<file path="src/rtl/instruction_fetch_if.sv">
// Fetch-side bundle: the instruction-memory request/response channel and the decode handshake.
// The master modport is the fetch unit; the slave modport is memory plus decode.
interface instruction_fetch_if;
    logic        imem_req;
    logic [31:0] imem_addr;
    logic        imem_gnt;
    logic        imem_rvalid;
    logic [31:0] imem_rdata;
    logic        if_valid;
    logic        if_ready;
    logic [31:0] if_instr;
    logic [31:0] if_pc;
    logic        if_fault;

    modport master (
        output imem_req,
        output imem_addr,
        input  imem_gnt,
        input  imem_rvalid,
        input  imem_rdata,
        output if_valid,
        input  if_ready,
        output if_instr,
        output if_pc,
        output if_fault
    );

    modport slave (
        input  imem_req,
        input  imem_addr,
        output imem_gnt,
        output imem_rvalid,
        output imem_rdata,
        input  if_valid,
        output if_ready,
        input  if_instr,
        input  if_pc,
        input  if_fault
    );
endinterface

</file>
<file path="src/rtl/instruction_fetch.sv">
// Instruction fetch: single-outstanding imem requester feeding a small circular decode buffer.
// Define IF_MISALIGN_CHECK_EN to turn misaligned PCs into fault entries instead of requests.
module instruction_fetch #(
    parameter int unsigned FIFO_DEPTH = 2
) (
    input  logic                clk_in,
    input  logic                reset,
    input  logic [31:0]         pc_address,
    output logic                pc_advance,
    input  logic                flush,
    instruction_fetch_if.master bus_io
);

    localparam int unsigned     PtrW     = $clog2(FIFO_DEPTH);
    localparam int unsigned     CntW     = $clog2(FIFO_DEPTH + 1);
    localparam logic [PtrW-1:0] LastPtr  = PtrW'(FIFO_DEPTH - 1);
    localparam logic [CntW:0]   DepthCnt = (CntW + 1)'(FIFO_DEPTH);

    typedef enum logic [1:0] {StIdle, StWait, StDiscard} state_e;

    state_e          state_q;
    logic [31:0]     tag_q;
    logic [PtrW-1:0] wr_ptr_q, wr_ptr_d;
    logic [PtrW-1:0] rd_ptr_q, rd_ptr_d;
    logic [CntW-1:0] count_q, count_d;
    logic [31:0]     instr_mem_q [FIFO_DEPTH];
    logic [31:0]     pc_mem_q    [FIFO_DEPTH];

    logic            outstanding;
    logic [CntW:0]   occupancy;
    logic            room;
    logic            slot_free;
    logic            req_ok;
    logic            data_push;
    logic            push;
    logic            pop;
    logic [31:0]     push_instr;
    logic [31:0]     push_pc;

    // A response arriving this cycle frees the slot, but still counts against buffer space.
    always_comb begin
        outstanding = (state_q != StIdle);
        occupancy   = {1'b0, count_q} + {{CntW{1'b0}}, outstanding};
        room        = (occupancy < DepthCnt);
        slot_free   = (state_q == StIdle) || ((state_q == StWait) && bus_io.imem_rvalid);
        req_ok      = !reset && !flush && slot_free && room;
    end

`ifdef IF_MISALIGN_CHECK_EN
    logic fault_lock_q;
    logic misaligned;
    logic fault_push;
    logic fault_mem_q [FIFO_DEPTH];

    assign misaligned      = (pc_address[1:0] != 2'b00);
    assign bus_io.imem_req = req_ok && !misaligned && !fault_lock_q;
    // Faults only enter from IDLE so they never collide with a response push.
    assign fault_push      = req_ok && misaligned && !fault_lock_q && (state_q == StIdle);
    assign bus_io.if_fault = bus_io.if_valid && fault_mem_q[rd_ptr_q];

    always_ff @(posedge clk_in) begin
        if (reset || flush) begin
            fault_lock_q <= 1'b0;
        end else if (fault_push) begin
            fault_lock_q <= 1'b1;
        end
    end

    always_ff @(posedge clk_in) begin
        if (push) begin
            fault_mem_q[wr_ptr_q] <= fault_push;
        end
    end
`else
    logic fault_push;

    assign fault_push      = 1'b0;
    assign bus_io.imem_req = req_ok;
    assign bus_io.if_fault = 1'b0;
`endif

    assign bus_io.imem_addr = pc_address;
    assign pc_advance       = bus_io.imem_req && bus_io.imem_gnt;

    assign data_push  = (state_q == StWait) && bus_io.imem_rvalid && !flush;
    assign push       = data_push || fault_push;
    assign push_instr = fault_push ? 32'h0 : bus_io.imem_rdata;
    assign push_pc    = fault_push ? pc_address : tag_q;

    assign bus_io.if_valid = !reset && (count_q != '0);
    assign bus_io.if_instr = instr_mem_q[rd_ptr_q];
    assign bus_io.if_pc    = pc_mem_q[rd_ptr_q];
    assign pop             = bus_io.if_valid && bus_io.if_ready && !flush;

    always_comb begin
        wr_ptr_d = wr_ptr_q;
        rd_ptr_d = rd_ptr_q;
        count_d  = count_q;
        if (flush) begin
            wr_ptr_d = '0;
            rd_ptr_d = '0;
            count_d  = '0;
        end else begin
            if (push) begin
                wr_ptr_d = (wr_ptr_q == LastPtr) ? '0 : wr_ptr_q + 1'b1;
            end
            if (pop) begin
                rd_ptr_d = (rd_ptr_q == LastPtr) ? '0 : rd_ptr_q + 1'b1;
            end
            if (push && !pop) begin
                count_d = count_q + 1'b1;
            end else if (pop && !push) begin
                count_d = count_q - 1'b1;
            end
        end
    end

    always_ff @(posedge clk_in) begin
        if (reset) begin
            wr_ptr_q <= '0;
            rd_ptr_q <= '0;
            count_q  <= '0;
        end else begin
            wr_ptr_q <= wr_ptr_d;
            rd_ptr_q <= rd_ptr_d;
            count_q  <= count_d;
        end
    end

    always_ff @(posedge clk_in) begin
        if (push) begin
            instr_mem_q[wr_ptr_q] <= push_instr;
            pc_mem_q[wr_ptr_q]    <= push_pc;
        end
    end

    // Reset drops any outstanding request, so a late rvalid lands in IDLE and is ignored.
    always_ff @(posedge clk_in) begin
        if (reset) begin
            state_q <= StIdle;
            tag_q   <= '0;
        end else begin
            unique case (state_q)
                StIdle: begin
                    if (pc_advance) begin
                        state_q <= StWait;
                        tag_q   <= pc_address;
                    end
                end
                StWait: begin
                    if (flush) begin
                        state_q <= bus_io.imem_rvalid ? StIdle : StDiscard;
                    end else if (pc_advance) begin
                        tag_q <= pc_address;
                    end else if (bus_io.imem_rvalid) begin
                        state_q <= StIdle;
                    end
                end
                StDiscard: begin
                    if (bus_io.imem_rvalid) begin
                        state_q <= StIdle;
                    end
                end
                default: state_q <= StIdle;
            endcase
        end
    end

endmodule
</file>
<file path="src/flat_wrapper.sv">
// flat-port wrapper written by rule: the top's interface ports become plain ports
module instruction_fetch_flat 
#(
    parameter int unsigned FIFO_DEPTH = 2
)
  (clk_in, reset, pc_address, pc_advance, flush, bus_io_imem_req, bus_io_imem_addr, bus_io_imem_gnt, bus_io_imem_rvalid, bus_io_imem_rdata, bus_io_if_valid, bus_io_if_ready, bus_io_if_instr, bus_io_if_pc, bus_io_if_fault);
  instruction_fetch_if bus_io_i ();
  input  logic clk_in;
  input  logic reset;
  input  logic [31:0] pc_address;
  output logic pc_advance;
  input  logic flush;
  output wire logic [$bits(bus_io_i.imem_req)-1:0] bus_io_imem_req;
  output wire logic [$bits(bus_io_i.imem_addr)-1:0] bus_io_imem_addr;
  input wire logic [$bits(bus_io_i.imem_gnt)-1:0] bus_io_imem_gnt;
  input wire logic [$bits(bus_io_i.imem_rvalid)-1:0] bus_io_imem_rvalid;
  input wire logic [$bits(bus_io_i.imem_rdata)-1:0] bus_io_imem_rdata;
  output wire logic [$bits(bus_io_i.if_valid)-1:0] bus_io_if_valid;
  input wire logic [$bits(bus_io_i.if_ready)-1:0] bus_io_if_ready;
  output wire logic [$bits(bus_io_i.if_instr)-1:0] bus_io_if_instr;
  output wire logic [$bits(bus_io_i.if_pc)-1:0] bus_io_if_pc;
  output wire logic [$bits(bus_io_i.if_fault)-1:0] bus_io_if_fault;
  assign bus_io_imem_req = bus_io_i.imem_req;
  assign bus_io_imem_addr = bus_io_i.imem_addr;
  assign bus_io_i.imem_gnt = bus_io_imem_gnt;
  assign bus_io_i.imem_rvalid = bus_io_imem_rvalid;
  assign bus_io_i.imem_rdata = bus_io_imem_rdata;
  assign bus_io_if_valid = bus_io_i.if_valid;
  assign bus_io_i.if_ready = bus_io_if_ready;
  assign bus_io_if_instr = bus_io_i.if_instr;
  assign bus_io_if_pc = bus_io_i.if_pc;
  assign bus_io_if_fault = bus_io_i.if_fault;
  instruction_fetch #(.FIFO_DEPTH(FIFO_DEPTH)) u_core (.clk_in(clk_in), .reset(reset), .pc_address(pc_address), .pc_advance(pc_advance), .flush(flush), .bus_io(bus_io_i));
endmodule
</file>
<file path="config.mk">
export PLATFORM = asap7
export DESIGN_NAME = instruction_fetch_flat
export DESIGN_NICKNAME = d
export VERILOG_FILES = /design/src/rtl/instruction_fetch_if.sv /design/src/rtl/instruction_fetch.sv /design/src/flat_wrapper.sv
export SDC_FILE = /design/constraint.sdc
export NUM_CORES = 1
export LEC_CHECK = 0
export ABC_CLOCK_PERIOD_IN_PS = 300
export BUFFER_PORTS_ARGS = -buffer_cell BUFx2_ASAP7_75t_R
export CORE_MARGIN = 1.2
export CORE_UTILIZATION = 23
export CORNER = TC
export DETAILED_ROUTE_END_ITERATION = 10
export GPL_TIMING_DRIVEN = 1
export PLACE_DENSITY = 0.44
export SETUP_SLACK_MARGIN = 30.0
export SLEW_MARGIN = 20
export SYNTH_ARGS = -nofsm -noshare
export SYNTH_HDL_FRONTEND = slang
export SYNTH_SLANG_ARGS = --single-unit
</file>
<file path="constraint.sdc">
# times in ps, capacitances in fF
create_clock -name clk_in -period 300 [get_ports clk_in]
set_clock_uncertainty 5 [all_clocks]
set_input_delay 30 -clock clk_in [delete_from_list [all_inputs] [get_ports clk_in]]
set_output_delay 30 -clock clk_in [all_outputs]
set_load 3 [all_outputs]
</file>
# Word level (Yosys, flattened, before mapping)
# Memories as Yosys holds them, arrays and structs flattened. A register that Yosys moved wholly into a read port is not among the register bits.
# Cells that the tools add are included.
# word_totals
mem_bits_rw	128
out_inout_bits	100
regBits	38
mem_count	2
input_bits	70
# memory_table
memory	depth	word_bits	rd	rd_ports_with_merged_regs	wr	line	text
u_core.instr_mem_q	2	32	1	1	1	instruction_fetch.sv:26	logic [31:0] instr_mem_q [FIFO_DEPTH];
u_core.pc_mem_q	2	32	1	1	1	instruction_fetch.sv:27	logic [31:0] pc_mem_q [FIFO_DEPTH];
# op_classes
n_reduce_logical	24
n_mux	19
n_addsub	5
n_eq_ne	5
n_lt_le_gt_ge	1
# op_table
operator	count
$mux 32	2
$pmux 32 s2	1
$mux 2	7
$logic_and 1x1->1	11
$mux 1	8
$reduce_bool 2->1	4
$pmux 2 s3	1
$logic_not 1->1	4
$ne 2x2->1 const B	2
$reduce_and 2->1	2
$add 2x1->3	1
$lt 3x2->1 const B	1
$ne 3x3->1 const B	1
$add 1x1->1 const B	2
$add 2x1->2 const B	1
$eq 2x1->1 const B	1
$eq 2x2->1 const B	1
$logic_not 2->1	1
$reduce_or 2->1	1
$sub 2x1->2 const B	1
$logic_or 1x1->1	1

# Logic depth before layout (Yosys ltp)
# Gate-level depths: netlist of the first run.
# depth
ltp_word	9
depth_mapped	8
mapped_depth_nobuf	4

# Worst setup path before layout of the first run
# OpenSTA, ideal clock, no wires.
# synth_path
kind	reg2reg
startpoint	register u_core.count_q[0]
endpoint	register u_core.tag_q[23]
synth_period_minus_slack_ps	249.8
required_time_ps	274.9
setup_ps	20.1
n_path_buf	3
stages_incl_launch_ff	8
path_slack_ps	50.2
t_arrival_ps	224.7
path_cell_list	DFFHQNx1 BUFx4f AOI21x1 OR5x1 BUFx6f BUFx6f NAND2x1 OA211x2
# synth_via
elab_chain_len	7
# synth_rtl
element	line	text
from (decl)	instruction_fetch.sv:25	logic [CntW-1:0] count_q, count_d;
from (signal assigned)	instruction_fetch.sv:126	count_q <= count_d;
$add 2x1->3 (*)	instruction_fetch.sv:43	occupancy = {1'b0, count_q} + {{CntW{1'b0}}, outstanding};
$lt 3x2->1 (*)	instruction_fetch.sv:44	room = (occupancy < DepthCnt);
$logic_and 1x1->1 (*)	instruction_fetch.sv:46	req_ok = !reset && !flush && slot_free && room;
$logic_and 1x1->1 (*)	instruction_fetch.sv:83	assign pc_advance = bus_io.imem_req && bus_io.imem_gnt;
$mux 32 (*)	n/a	
$mux 32	n/a	
$pmux 32 s2 (*)	n/a	
to (signal assigned)	instruction_fetch.sv:147	tag_q <= pc_address;
to (signal assigned)	instruction_fetch.sv:154	tag_q <= pc_address;
to (decl)	instruction_fetch.sv:22	logic [31:0] tag_q;
# Every way passes the cells marked *; elsewhere a longest branch is shown, timed or not. The select of a mux whose other input is x is not followed.
# A chain may end at the register's enable or synchronous reset.

==> results, run 1 <==
- The endpoint class of the critical path is an output pin.
- The number of slew-limit violations in the final report came to 0.
- The overall fraction of global-route tracks in use is 5.33%.
- After layout, the design draws a total of 0.00227 W.
- The wire length of the first global-routing pass is 3750 µm.
- Setup repair after global routing could not meet its margin everywhere.
- The number of nets handed over by synthesis was 883.
- The worst path in the final design needs a cycle of 318 ps, including I/O delays and setup.
- The worst setup path is launched from a flop.
- After the first detailed-routing iteration, the DRC count stood at 93.
- The headroom to the max-slew limit is between 60% and 70%.
- The global-route congestion overflow total is 0.
- The slack of the worst reg-to-reg path is -8 ps.
- The worst register-to-register path begins at u_core.wr_ptr_q.
- The total of warnings raised by yosys is 1.
- The number of routed nets with antenna violations is 0.
- The worst hold path class is in -> reg.
- Of all nets on the critical path, the largest fanout is 7.
- The maximum level of the CTS H-tree is 4.
- Counting distinct cell types in the post-synthesis netlist gives 26.
- TritonCTS built the clock tree.
- The library cells used most frequently in the layout, excluding fill and tap cells, are BUFx2_ASAP7_75t_R, DFFHQNx1_ASAP7_75t_R, NAND2x1_ASAP7_75t_R.
- The final layout contains 1208 nets.
- The number of max-cap violations is 0.
- In this run the power density over the cells is 15100 mW/mm².
- The finished cells cover around 150 µm².
- In this run the cell area measured after placement is 119 µm².
- Leaving out fill and tap cells, the most frequent cell in the layout is BUFx2_ASAP7_75t_R.
- In this run the static leakage power is 163 nW.
- The run finished, with violations left.
- The number of buffers and inverters on the critical path is 3.
- The data required time at the worst endpoint is ~270 ps.
- The number of clock buffers added by TritonCTS is 17.
- The cell type contributing the most total cell area after synthesis is DFFHQNx1_ASAP7_75t_R.
- The half-perimeter wire length after detailed placement is 1640 µm.
- The cell family contributing the most delay on the critical path is flip-flops.
- The maximum cell stage delay along the critical path is around 81 ps.
- The die is 23.8 µm wide.
- Traced cell by cell, the critical path runs through BUFx12f, BUFx12f, NAND2x2, OA21x2, BUFx6f.
- The kind of critical path is reg -> out.
- After technology mapping, the gate count stands at 813.
- The die is 23.8 µm tall.
- Of the available clock period, the critical path in the final layout requires 106%.
- The core outline area is 450 µm².
- The site row count is a little under 80.
- At the pin with the least slew margin, the transition time is between 100 and 150 ps.
- The relative area change from synthesis to final layout is 42.5%.
- CTS placed an instance of BUFx8_ASAP7_75t_R at the clock tree root.
- In the post-synthesis netlist, the biggest area contributors are DFFHQNx1_ASAP7_75t_R, NAND2x1_ASAP7_75t_R, OA21x2_ASAP7_75t_R.
- The number of buffers inserted by port buffering is 168.
- The register area share after synthesis is a little under half.
- The mapped netlist covers around 110 µm².
- The critical hold path startpoint is flush.
- The worst register-to-register path ends at u_core.instr_mem_q[1][27].
- The arrival time of data at the critical path endpoint is roughly 280 ps.
- The final core utilization is 33.5%.
- For this design the top-level I/O count stands at 170.
- The peak ir drop on the vdd network is about 7.6 mV.
- The share of Yosys cell area claimed by the top area cell type is a little under half.
- The die footprint is 568 µm².
- Across all hold checks on the routed design, the worst slack comes to 6.09 ps.
- The final reports fail on setup timing.
- The count of inserted antenna diode cells is 0.
- The clock transition at the register clock pins on the worst setup and hold paths after CTS is 13 ps.
- For this run, the detailed router's first-pass iteration total came to 3.
- The peak clock frequency supported by timing is 3140 MHz.
- No sink is reached through more buffers than the 2 on the longest clock path.
- Dividing the detail-routed wire length by the instance count gives 1.89 µm.
- The CTS sink count is 167.
- The count of cells along the worst register-to-register path is 5.
- The via count is ~7500.
- For this design, the slowest cell found on the critical path is DFFHQNx3_ASAP7_75t_R.
- The post-synthesis area per instance is 0.130 µm².
- The global placement routability congestion is about 0.50.
- The starting density of the core is 23.5%.
- The via count of the first global-routing pass was 7488.
- The detailed-route DRC error count is 0.
- The total count of hold-check failures in the final report is 0.
- The worst-skew pair later-pin latency is 85 ps.
- Of the cells placed in the final design, the portion with a size suffix greater than 1 is 57.7%.
- The worst hold path endpoint is u_core.wr_ptr_q.
- The overall routed net length is 2470 µm.
- Entering global routing, the biggest net connects 49 pins.
- The final count of negative-setup-slack endpoints is 66.
- The most frequent cell on the critical path is BUFx12f_ASAP7_75t_R.
- Once routing completed, OpenROAD measured the worst setup slack at -18.4 ps.
- In the routed layout, each cell is associated on average with a via count of 5.77.
- Synthesis inferred 167 register bits.
- The number of cells on the worst hold path is 4.
area by class of cell:
class	count	area, µm²
clock buffer	24	6.12
clock inverter	8	0.758
fill	2158	300
sequential	167	48.7
tie	1	0.0437
multi-input combinational	484	49.3
tap	156	4.55
timing repair buffer	394	38.0
inverter	73	3.25
routing by layer:
| layer | up-vias | wire [µm] | track usage, % |
|---|---|---|---|
| M7 | - | 0 | 0 |
| M6 | 0 | 0 | 0 |
| M5 | 0 | 126 | 2.32 |
| M4 | 108 | 171 | 2.80 |
| M3 | 230 | 1100 | 9.86 |
| M2 | 3982 | 1080 | 11.4 |
| M1 | 3227 | - | - |
how the worst max path moves through the flow:
stage | from | end | slack, ps | cells past startpoint
global route | flop | bus_io_if_pc[9] | -33 | 5
CTS | flop | bus_io_if_pc[9] | -23 | 5
finish | flop | bus_io_if_instr[28] | -18 | 5
global placement | u_core.state_q[1] | u_core.tag_q[8] | 27 | 5
floorplan | u_core.count_q[0] | u_core.tag_q[23] | 50 | 7
detailed placement | u_core.state_q[1] | u_core.tag_q[1] | 23 | 5
synthesized netlist by cell type:
| library cell | instances |
|---|---|
| XOR2x2_ASAP7_75t_R | 2 |
| AND4x1_ASAP7_75t_R | 1 |
| AND3x1_ASAP7_75t_R | 3 |
| INVx2_ASAP7_75t_R | 1 |
| BUFx3_ASAP7_75t_R | 12 |
| OA211x2_ASAP7_75t_R | 33 |
| AOI21x1_ASAP7_75t_R | 34 |
| NOR2x1_ASAP7_75t_R | 34 |
| OA21x2_ASAP7_75t_R | 99 |
| OR3x1_ASAP7_75t_R | 1 |
| AND2x2_ASAP7_75t_R | 67 |
| OR2x6_ASAP7_75t_R | 1 |
| OAI21x1_ASAP7_75t_R | 1 |
| BUFx4f_ASAP7_75t_R | 2 |
| OR5x1_ASAP7_75t_R | 1 |
| DFFHQNx1_ASAP7_75t_R | 167 |
| NAND2x1_ASAP7_75t_R | 131 |
| AND5x2_ASAP7_75t_R | 2 |
| OR4x1_ASAP7_75t_R | 1 |
| INVx1_ASAP7_75t_R | 72 |
| BUFx6f_ASAP7_75t_R | 8 |
| BUFx2_ASAP7_75t_R | 68 |
| TIELOx1_ASAP7_75t_R | 1 |
| OR2x2_ASAP7_75t_R | 2 |
| AO21x1_ASAP7_75t_R | 68 |
| AOI211x1_ASAP7_75t_R | 1 |
flip-flops by register name (all words and copies together) (netlist names), named ones only:
register,flops
u_core.count_q,2
u_core.instr_mem_q,64
u_core.pc_mem_q,64
u_core.rd_ptr_q,1
u_core.state_q,2
u_core.tag_q,32
u_core.wr_ptr_q,1
cell families after synthesis:
logic type | share of synthesized area [%]
AO/OA/AOI/OAI | 22.8
XOR/XNOR | 0.303
buffers and inverters | 10.0
flip-flops | 46.1
other | 0.0414
AND/OR/NAND/NOR | 20.7
timing repair:
action | CTS | global route
hold endpoints to repair | 103 | 1
setup buffers | 8 | 8
hold buffers | 169 | 1
pin swaps | 28 | 19
gates cloned | 3 | 4
gates resized for setup | 140 | 73
endpoints found under the setup margin | 122 | 162
stage by stage:
step / setup slack (ps) / cells / setup TNS, ps
6_report: -18.4 / 1307 / -969
5_1_grt: -32.8 / 1307 / -1900
4_1_cts: -23.0 / 1294 / -1209
3_5_place_dp: 22.9 / 1082 / 0
3_3_place_gp: 26.5 / 1082 / 0
2_1_floorplan: 50.2 / 813 / 0
worst register-to-register path, stage delays in order, from the launching register on:
cell and delay (ps):
DFFHQNx1_ASAP7_75t_R 79, INVx1_ASAP7_75t_R 30, AND5x2_ASAP7_75t_R 52, BUFx24_ASAP7_75t_R 32, AND2x2_ASAP7_75t_R 76, AO21x1_ASAP7_75t_R 16
where the power goes:
| group | internal, W | leakage, nW | switching [W] |
|---|---|---|---|
| Clock | 0.000436 | 10.3 | 0.000295 |
| Sequential | 0.000811 | 37.4 | 0.0000877 |
| Combinational | 0.000399 | 116 | 0.000240 |
| Total | 0.00165 | 163 | 0.000623 |
Note: power is estimated with default switching activity, not from simulation.
==> inputs of run 2 (changes only) <==
- MAX_ROUTING_LAYER: not set -> M5
==> results, run 2 (synthesis results as in run 1) <==
- The cell family contributing the most delay on the critical path is buffers and inverters.
- For this run, the post-layout net count is 1196.
- The area growth from synthesis to layout is 39.2%.
- The capture instance of the worst register-to-register path is u_core.instr_mem_q[1][26].
- The number of clock buffers added by TritonCTS is 17.
- The final core utilization is 32.7%.
- The total power per unit cell area is 15900 mW/mm².
- The slowest stage cell on the critical path is DFFHQNx3_ASAP7_75t_R.
- The post-layout total power is ~0.0023 W.
- The die extent in y is 23.8 µm.
- Once the floorplan was initialized, standard cells occupied between 20% and 30% of the core.
- The number of max-cap violations is 0.
- 0 antenna diodes ended up in the layout.
- The shortest period the worst path allows is 323 ps.
- The global placement routability congestion is between 0.5 and 0.6.
- Among the stages of the critical path, the cell type that occurs most often is BUFx6f_ASAP7_75t_R.
- The count of pins on the block boundary is 170.
- The post-route cell area is 147 µm².
- The overall routed net length is approximately 2500 µm.
- The total count of hold-check failures in the final report is 0.
- Walking the worst path, the cells encountered are BUFx6f, BUFx4, BUFx12f, NAND2x1, OA21x2, BUFx6f.
- The final standard cell count with taps included and fillers excluded is around 1300.
- The via count of the first global-routing pass is between 7000 and 8000.
- Along the worst path, the maximum fanout reaches 11.
- The count of cells along the worst register-to-register path is 5.
- The clock reaches the later pin of the worst-skew pair after 82 ps.
- Measured against its own limit, the worst slew margin works out to around two thirds.
- The largest registers in the layout are u_core.instr_mem_q (64), u_core.pc_mem_q (64), u_core.tag_q (32).
- The number of vias per cell is 5.82.
- The core region is approximately 450 µm².
- Setup violations remaining at the end of the flow were counted as 63.
- The slack of the worst reg-to-reg path is between 9 and 10 ps.
- The die footprint is 568 µm².
- On the worst path, the slowest cell contributes a delay of 72 ps.
- The half-perimeter wire length after detailed placement is 1600 µm.
- Setup slack on the critical path of the routed design comes to -23.3 ps.
- The post-route netlist has 56.6% of its cells at a drive strength greater than 1.
- The count of nets left with antenna violations once routing finished came out at 0.
- Measured along the x axis, the die boundary spans 23.8 µm.
- Once placement completed, the tool counted placed cells totaling 1073.
- The startpoint of the lowest-slack register-to-register path is u_core.wr_ptr_q.
- Global routing used ~7% of the available tracks across all layers.
- The number of buffers inserted by port buffering is between 150 and 200.
- The leading cell type in the layout, fill and taps excluded is BUFx2_ASAP7_75t_R.
- The run finished, with violations left.
- Dividing the detail-routed wire length by the instance count gives around 2.0 µm.
- Counting buffers and inverters, the worst setup path is 6 cells deep.
- The wire length of the first global-routing pass is 3770 µm.
- The detailed-route DRC error count is 0.
- Across the VDD grid, the largest voltage drop is between 6 and 7 mV.
- Based on the critical path, the design can be clocked at up to 3090 MHz.
- The checks that failed: setup timing.
- The area after detailed placement is 118 µm².
- CTS built an H-tree with a depth of 4.
- The library cells used most frequently in the layout, excluding fill and tap cells, are BUFx2_ASAP7_75t_R, DFFHQNx1_ASAP7_75t_R, NAND2x1_ASAP7_75t_R.
- Fill cells in the final layout number slightly above 2000.
- The number of slew-limit violations in the final report is 0.
- In this run the static leakage power is 156 nW.
- CTS saw 167 sinks.
- For this run the aggregate overflow at the end of global routing stands at 0.
- TritonCTS built the clock tree.
- For the pin with the worst max-slew slack, the measured transition is between 100 and 150 ps.
- The data required time at the worst endpoint is 265 ps.
- After the first detailed-routing iteration, the DRC count stood at between 100 and 150.
- Following the worst setup path forward leads to its endpoint at bus_io_if_instr[0].
- The endpoint class of the critical path is an output pin.
- The clock tree root driver cell is BUFx8_ASAP7_75t_R.
- The total iterations of the first detailed-routing run is 4.
- After clock tree synthesis, the clock-pin slew on the worst setup and hold paths is 13 ps.
- After floorplanning, the core was divided into 78 placement rows.
- Entering global routing, the biggest net connects between 50 and 60 pins.
- The kind of launch point of the worst setup path is a flop.
- Of the available clock period, the critical path in the final layout requires 108%.
- The kind of critical path is reg -> out.
- The via count is 7542.
- Data arrives at the worst endpoint at 288 ps.
- The worst hold path class is in -> reg.
- The setup TNS after final layout is -994 ps.
- The critical path contains buffers and inverters numbering 4 combined.
- Setup repair after global routing could not meet its margin everywhere.
- No sink is reached through more buffers than the 2 on the longest clock path.
## run 2: changes by cell type in the layout (fill, tap and decap cells not counted), sizes merged
cell and change:
AND5 -1, INV -4, BUF -7
## run 2: worst min-delay path, cell delays in order
cell and delay [ps]:
BUFx2_ASAP7_75t_R 13, BUFx2_ASAP7_75t_R 20, NOR2x1_ASAP7_75t_R 21, AND3x1_ASAP7_75t_R 21
## run 2: cell type report
class	count	area, µm²	share of cell area, %
sequential	167	48.8	33.1
multi-input combinational	483	47.6	32.4
timing repair buffer	383	34.4	23.4
clock buffer	28	8.14	5.53
tap	156	4.55	3.09
inverter	73	3.25	2.21
clock inverter	4	0.365	0.248
tie	1	0.0437	0.0297
## run 2: how the worst min path moves through the flow
stage | startpoint | endpoint | depth (start not counted)
final | reset | u_core.wr_ptr_q | 4
after floorplan | bus_io_imem_rdata[23] | u_core.instr_mem_q[0][23] | 1
after CTS | bus_io_imem_rdata[9] | u_core.instr_mem_q[0][9] | 4
after global placement | u_core.pc_mem_q[0][23] | u_core.pc_mem_q[0][23] | 1
after global routing | reset | u_core.wr_ptr_q | 4
after detailed placement | u_core.pc_mem_q[0][27] | u_core.pc_mem_q[0][27] | 1
## run 2: report_power, final
part	internal (W)	leakage (nW)	switching, W
logic	0.000339	105	0.000229
clock network	0.000584	13.2	0.000294
registers	0.000811	37.6	0.0000834
total	0.00173	156	0.000607
## run 2: repair_timing
action,4_1_cts,5_1_grt
cloned,4,7
resized for setup,82,53
endpoints found under the hold margin,103,2
setup buffers,7,4
pin swaps,25,5
setup endpoints to repair,81,138
hold buffers,166,2
## run 2: routing by layer
metal,global-route usage [%],vias up,wire length [µm]
M2,11.9,3969,1120
M4,1.99,111,149
M1,-,3199,-
M7,-,-,0
M6,-,0,0
M3,9.60,263,1120
M5,3.01,0,152
## run 2: per-stage QoR
stage | hold WS (ps) | worst slack [ps]
after detailed placement | 50.0 | 25.3
final | 6.21 | -23.3
after global routing | 3.23 | -38.3
after floorplan | 33.2 | 50.2
after global placement | 49.5 | 26.5
after CTS | 0.147 | -24.5
==> inputs of run 3 (changes only) <==
- PLACE_DENSITY: 0.44 -> 0.42
==> results, run 3 (synthesis results as in run 1) <==
- The run finished, with violations left.
- The checks that failed: setup timing.
- The setup TNS after final layout is -544 ps.
- The deepest clock path buffer count is 2.
- The static power due to leakage is roughly 160 nW.
- At the end of the flow, the number of nets in the layout was 1203.
- The share of layout cells above drive strength 1 is 58.6%.
- The worst pin sits at a relative slew slack of 64.6%.
- Dividing the final minimum period by the clock period gives 104%.
- The overall routed net length is roughly 2800 µm.
- For the worst setup path, the data arrival time is 278 ps.
- Before antenna repair, the detailed router went through 2 iterations.
- Once the floorplan was initialized, standard cells occupied about a quarter of the core.
- By startpoint and endpoint, the worst setup path is classified as reg -> out.
- The final critical-path setup slack is -13.3 ps.
- In this run the core area contains 78 standard-cell rows.
- The count of nets left with antenna violations once routing finished came out at 0.
- The overall fraction of global-route tracks in use is 7.68%.
- Leaving out fill and tap cells, the most frequent cell in the layout is BUFx2_ASAP7_75t_R.
- The capture instance of the worst register-to-register path is u_core.count_q[1].
- At the end of routability-driven placement, the weighted congestion stood at 0.531.
- In this run the worst path has a maximum fanout of 8.
- From left edge to right edge, the die measures roughly 24 µm.
- The starting DRC count in detailed routing is 81.
- The path class of the tightest hold or removal check is in -> reg.
- The count of cells along the worst register-to-register path is 7.
- At the pin with the least slew margin, the transition time is 113 ps.
- The die footprint is 568 µm².
- The via count of the first global-routing pass is 7564.
- Summing internal, switching and leakage power gives 0.00238 W.
- After global routing the overflow that remains totals 0.
- The die extent in y is 23.8 µm.
- Clock-pin slew was measured on the worst setup and hold paths at about 14 ps.
- The final core utilization is 33.5%.
- The number of antenna diodes in the final layout is 0.
- The layer carrying the most global-route usage is M2.
- The first global-routing pass estimated approximately 4100 µm of wire.
- Following the worst setup path forward leads to its endpoint at bus_io_if_pc[3].
- After detailed placement, the design holds a cell count of 1068.
- Setup repair after global routing could not meet its margin everywhere.
- The peak ir drop on the vdd network is between 5 and 6 mV.
- The top cell types in the final layout, fill and taps aside, are BUFx2_ASAP7_75t_R, DFFHQNx1_ASAP7_75t_R, OA21x2_ASAP7_75t_R.
- The shortest period the worst path allows is 313 ps.
- The worst slack after detailed placement is 19.8 ps.
- The M4 usage in global routing is 2.19%.
- In the global route stage, M2 resource usage came out at 13.0%.
- The clock tree root driver cell is BUFx8_ASAP7_75t_R.
- After legalization and detailed placement, the total HPWL measured 1590 µm.
- The area growth from synthesis to layout is 42.7%.
- The largest registers in the layout are u_core.instr_mem_q (64), u_core.pc_mem_q (64), u_core.tag_q (32).
- The number of buffers created by CTS is 17.
- STA classifies the critical path startpoint as a flop.
- The maximum level of the CTS H-tree is 4.
- The later pin in the worst-skew pair is clocked with a latency of just over 80 ps.
- The core outline area is between 400 and 500 µm².
- The startpoint of the lowest-slack register-to-register path is u_core.state_q[0].
- The post-detailed-route wirelength per cell is 2.15 µm.
- The total count of hold-check failures in the final report was 0.
- TritonCTS built the clock tree.
- The worst hold path passes through 4 cells.
- The tree built by TritonCTS fans out to 167 sinks.
- The endpoint class of the critical path is an output pin.
- The total power per unit cell area is 15800 mW/mm².
- The detailed-route DRC error count is 0.
- The count of cells in the finished layout, fillers not included, comes to 1302.
- Counting the fill cells in the layout gives ~2100.
- The data required time at the worst endpoint is 265 ps.
- Port buffering added ~170 buffers.
- The tool flagged a number of max-cap violations equal to 0.
- Global routing used 11.1% of the available M3 tracks.
- The peak clock frequency supported by timing is between 3000 and 4000 MHz.
- The detailed router placed 7763 vias in this run.
- The number of vias per cell is 5.96.
- The slack of the worst reg-to-reg path is 35 ps.
- The number of slew-limit violations in the final report is 0.
- Entering global routing, the biggest net connects 34 pins.
- 170 I/O pins were placed.
- The final count of negative-setup-slack endpoints is 65.
[run 3: cell count changes in the layout (fill, tap and decap cells not counted), sizes merged]
cell and change:
OR2 +1, INV +1, BUF +5
[run 3: worst max-delay path, cell delays in order, from the launching register on]
cell and delay (ps):
DFFHQNx3_ASAP7_75t_R 75, BUFx12f_ASAP7_75t_R 29, BUFx12f_ASAP7_75t_R 25, NAND2x1_ASAP7_75t_R 15
OA21x2_ASAP7_75t_R 26, BUFx6f_ASAP7_75t_R 18
[run 3: how the worst min path moves through the flow]
| stage | from | to |
|---|---|---|
| detailed placement | u_core.pc_mem_q[0][21] | u_core.pc_mem_q[0][21] |
| global placement | u_core.pc_mem_q[0][22] | u_core.pc_mem_q[0][22] |
| finish | pc_address[8] | u_core.tag_q[8] |
| global route | pc_address[24] | u_core.tag_q[24] |
| CTS | bus_io_imem_rdata[6] | u_core.instr_mem_q[0][6] |
| floorplan | bus_io_imem_rdata[23] | u_core.instr_mem_q[0][23] |
[run 3: cell type report]
type	count	area, µm²	area share, %
multi-input cells	484	48.8	32.4
clock inverters	5	0.437	0.290
inverters	73	3.27	2.16
repair buffers	389	37.3	24.7
clock buffers	27	7.74	5.13
flip-flops and latches	167	48.7	32.3
well taps	156	4.55	3.01
tie cells	1	0.0437	0.0290
[run 3: report_power, final]
group          leakage, nW  switching (W)  internal, W  total [W]
logic                  112       0.000239     0.000389   0.000628
registers             37.5      0.0000911     0.000811   0.000902
clock network         12.7       0.000297     0.000555   0.000852
[run 3: per-layer routing]
metal	vias to the layer above	routed length [µm]	share of wire, %
M7	-	0	0
M6	0	0	0
M5	0	152	5.4
M4	126	172	6.2
M3	298	1260	45
M2	4125	1210	43
M1	3214	-	-
[run 3: repair_timing]
item	4_1_cts	5_1_grt
gates cloned	10	7
setup buffers	8	9
endpoints found under the hold margin	103	5
gates resized for setup	138	65
setup endpoints to repair	85	152
hold buffers	164	4
pin swaps	8	14
[run 3: per-stage QoR]
step	cell area, µm²	hold slack [ps]
finish	151	10.3
global route	151	5.05
floorplan	106	33.2
global placement	118	49.6
CTS	146	0.199
detailed placement	118	50.0
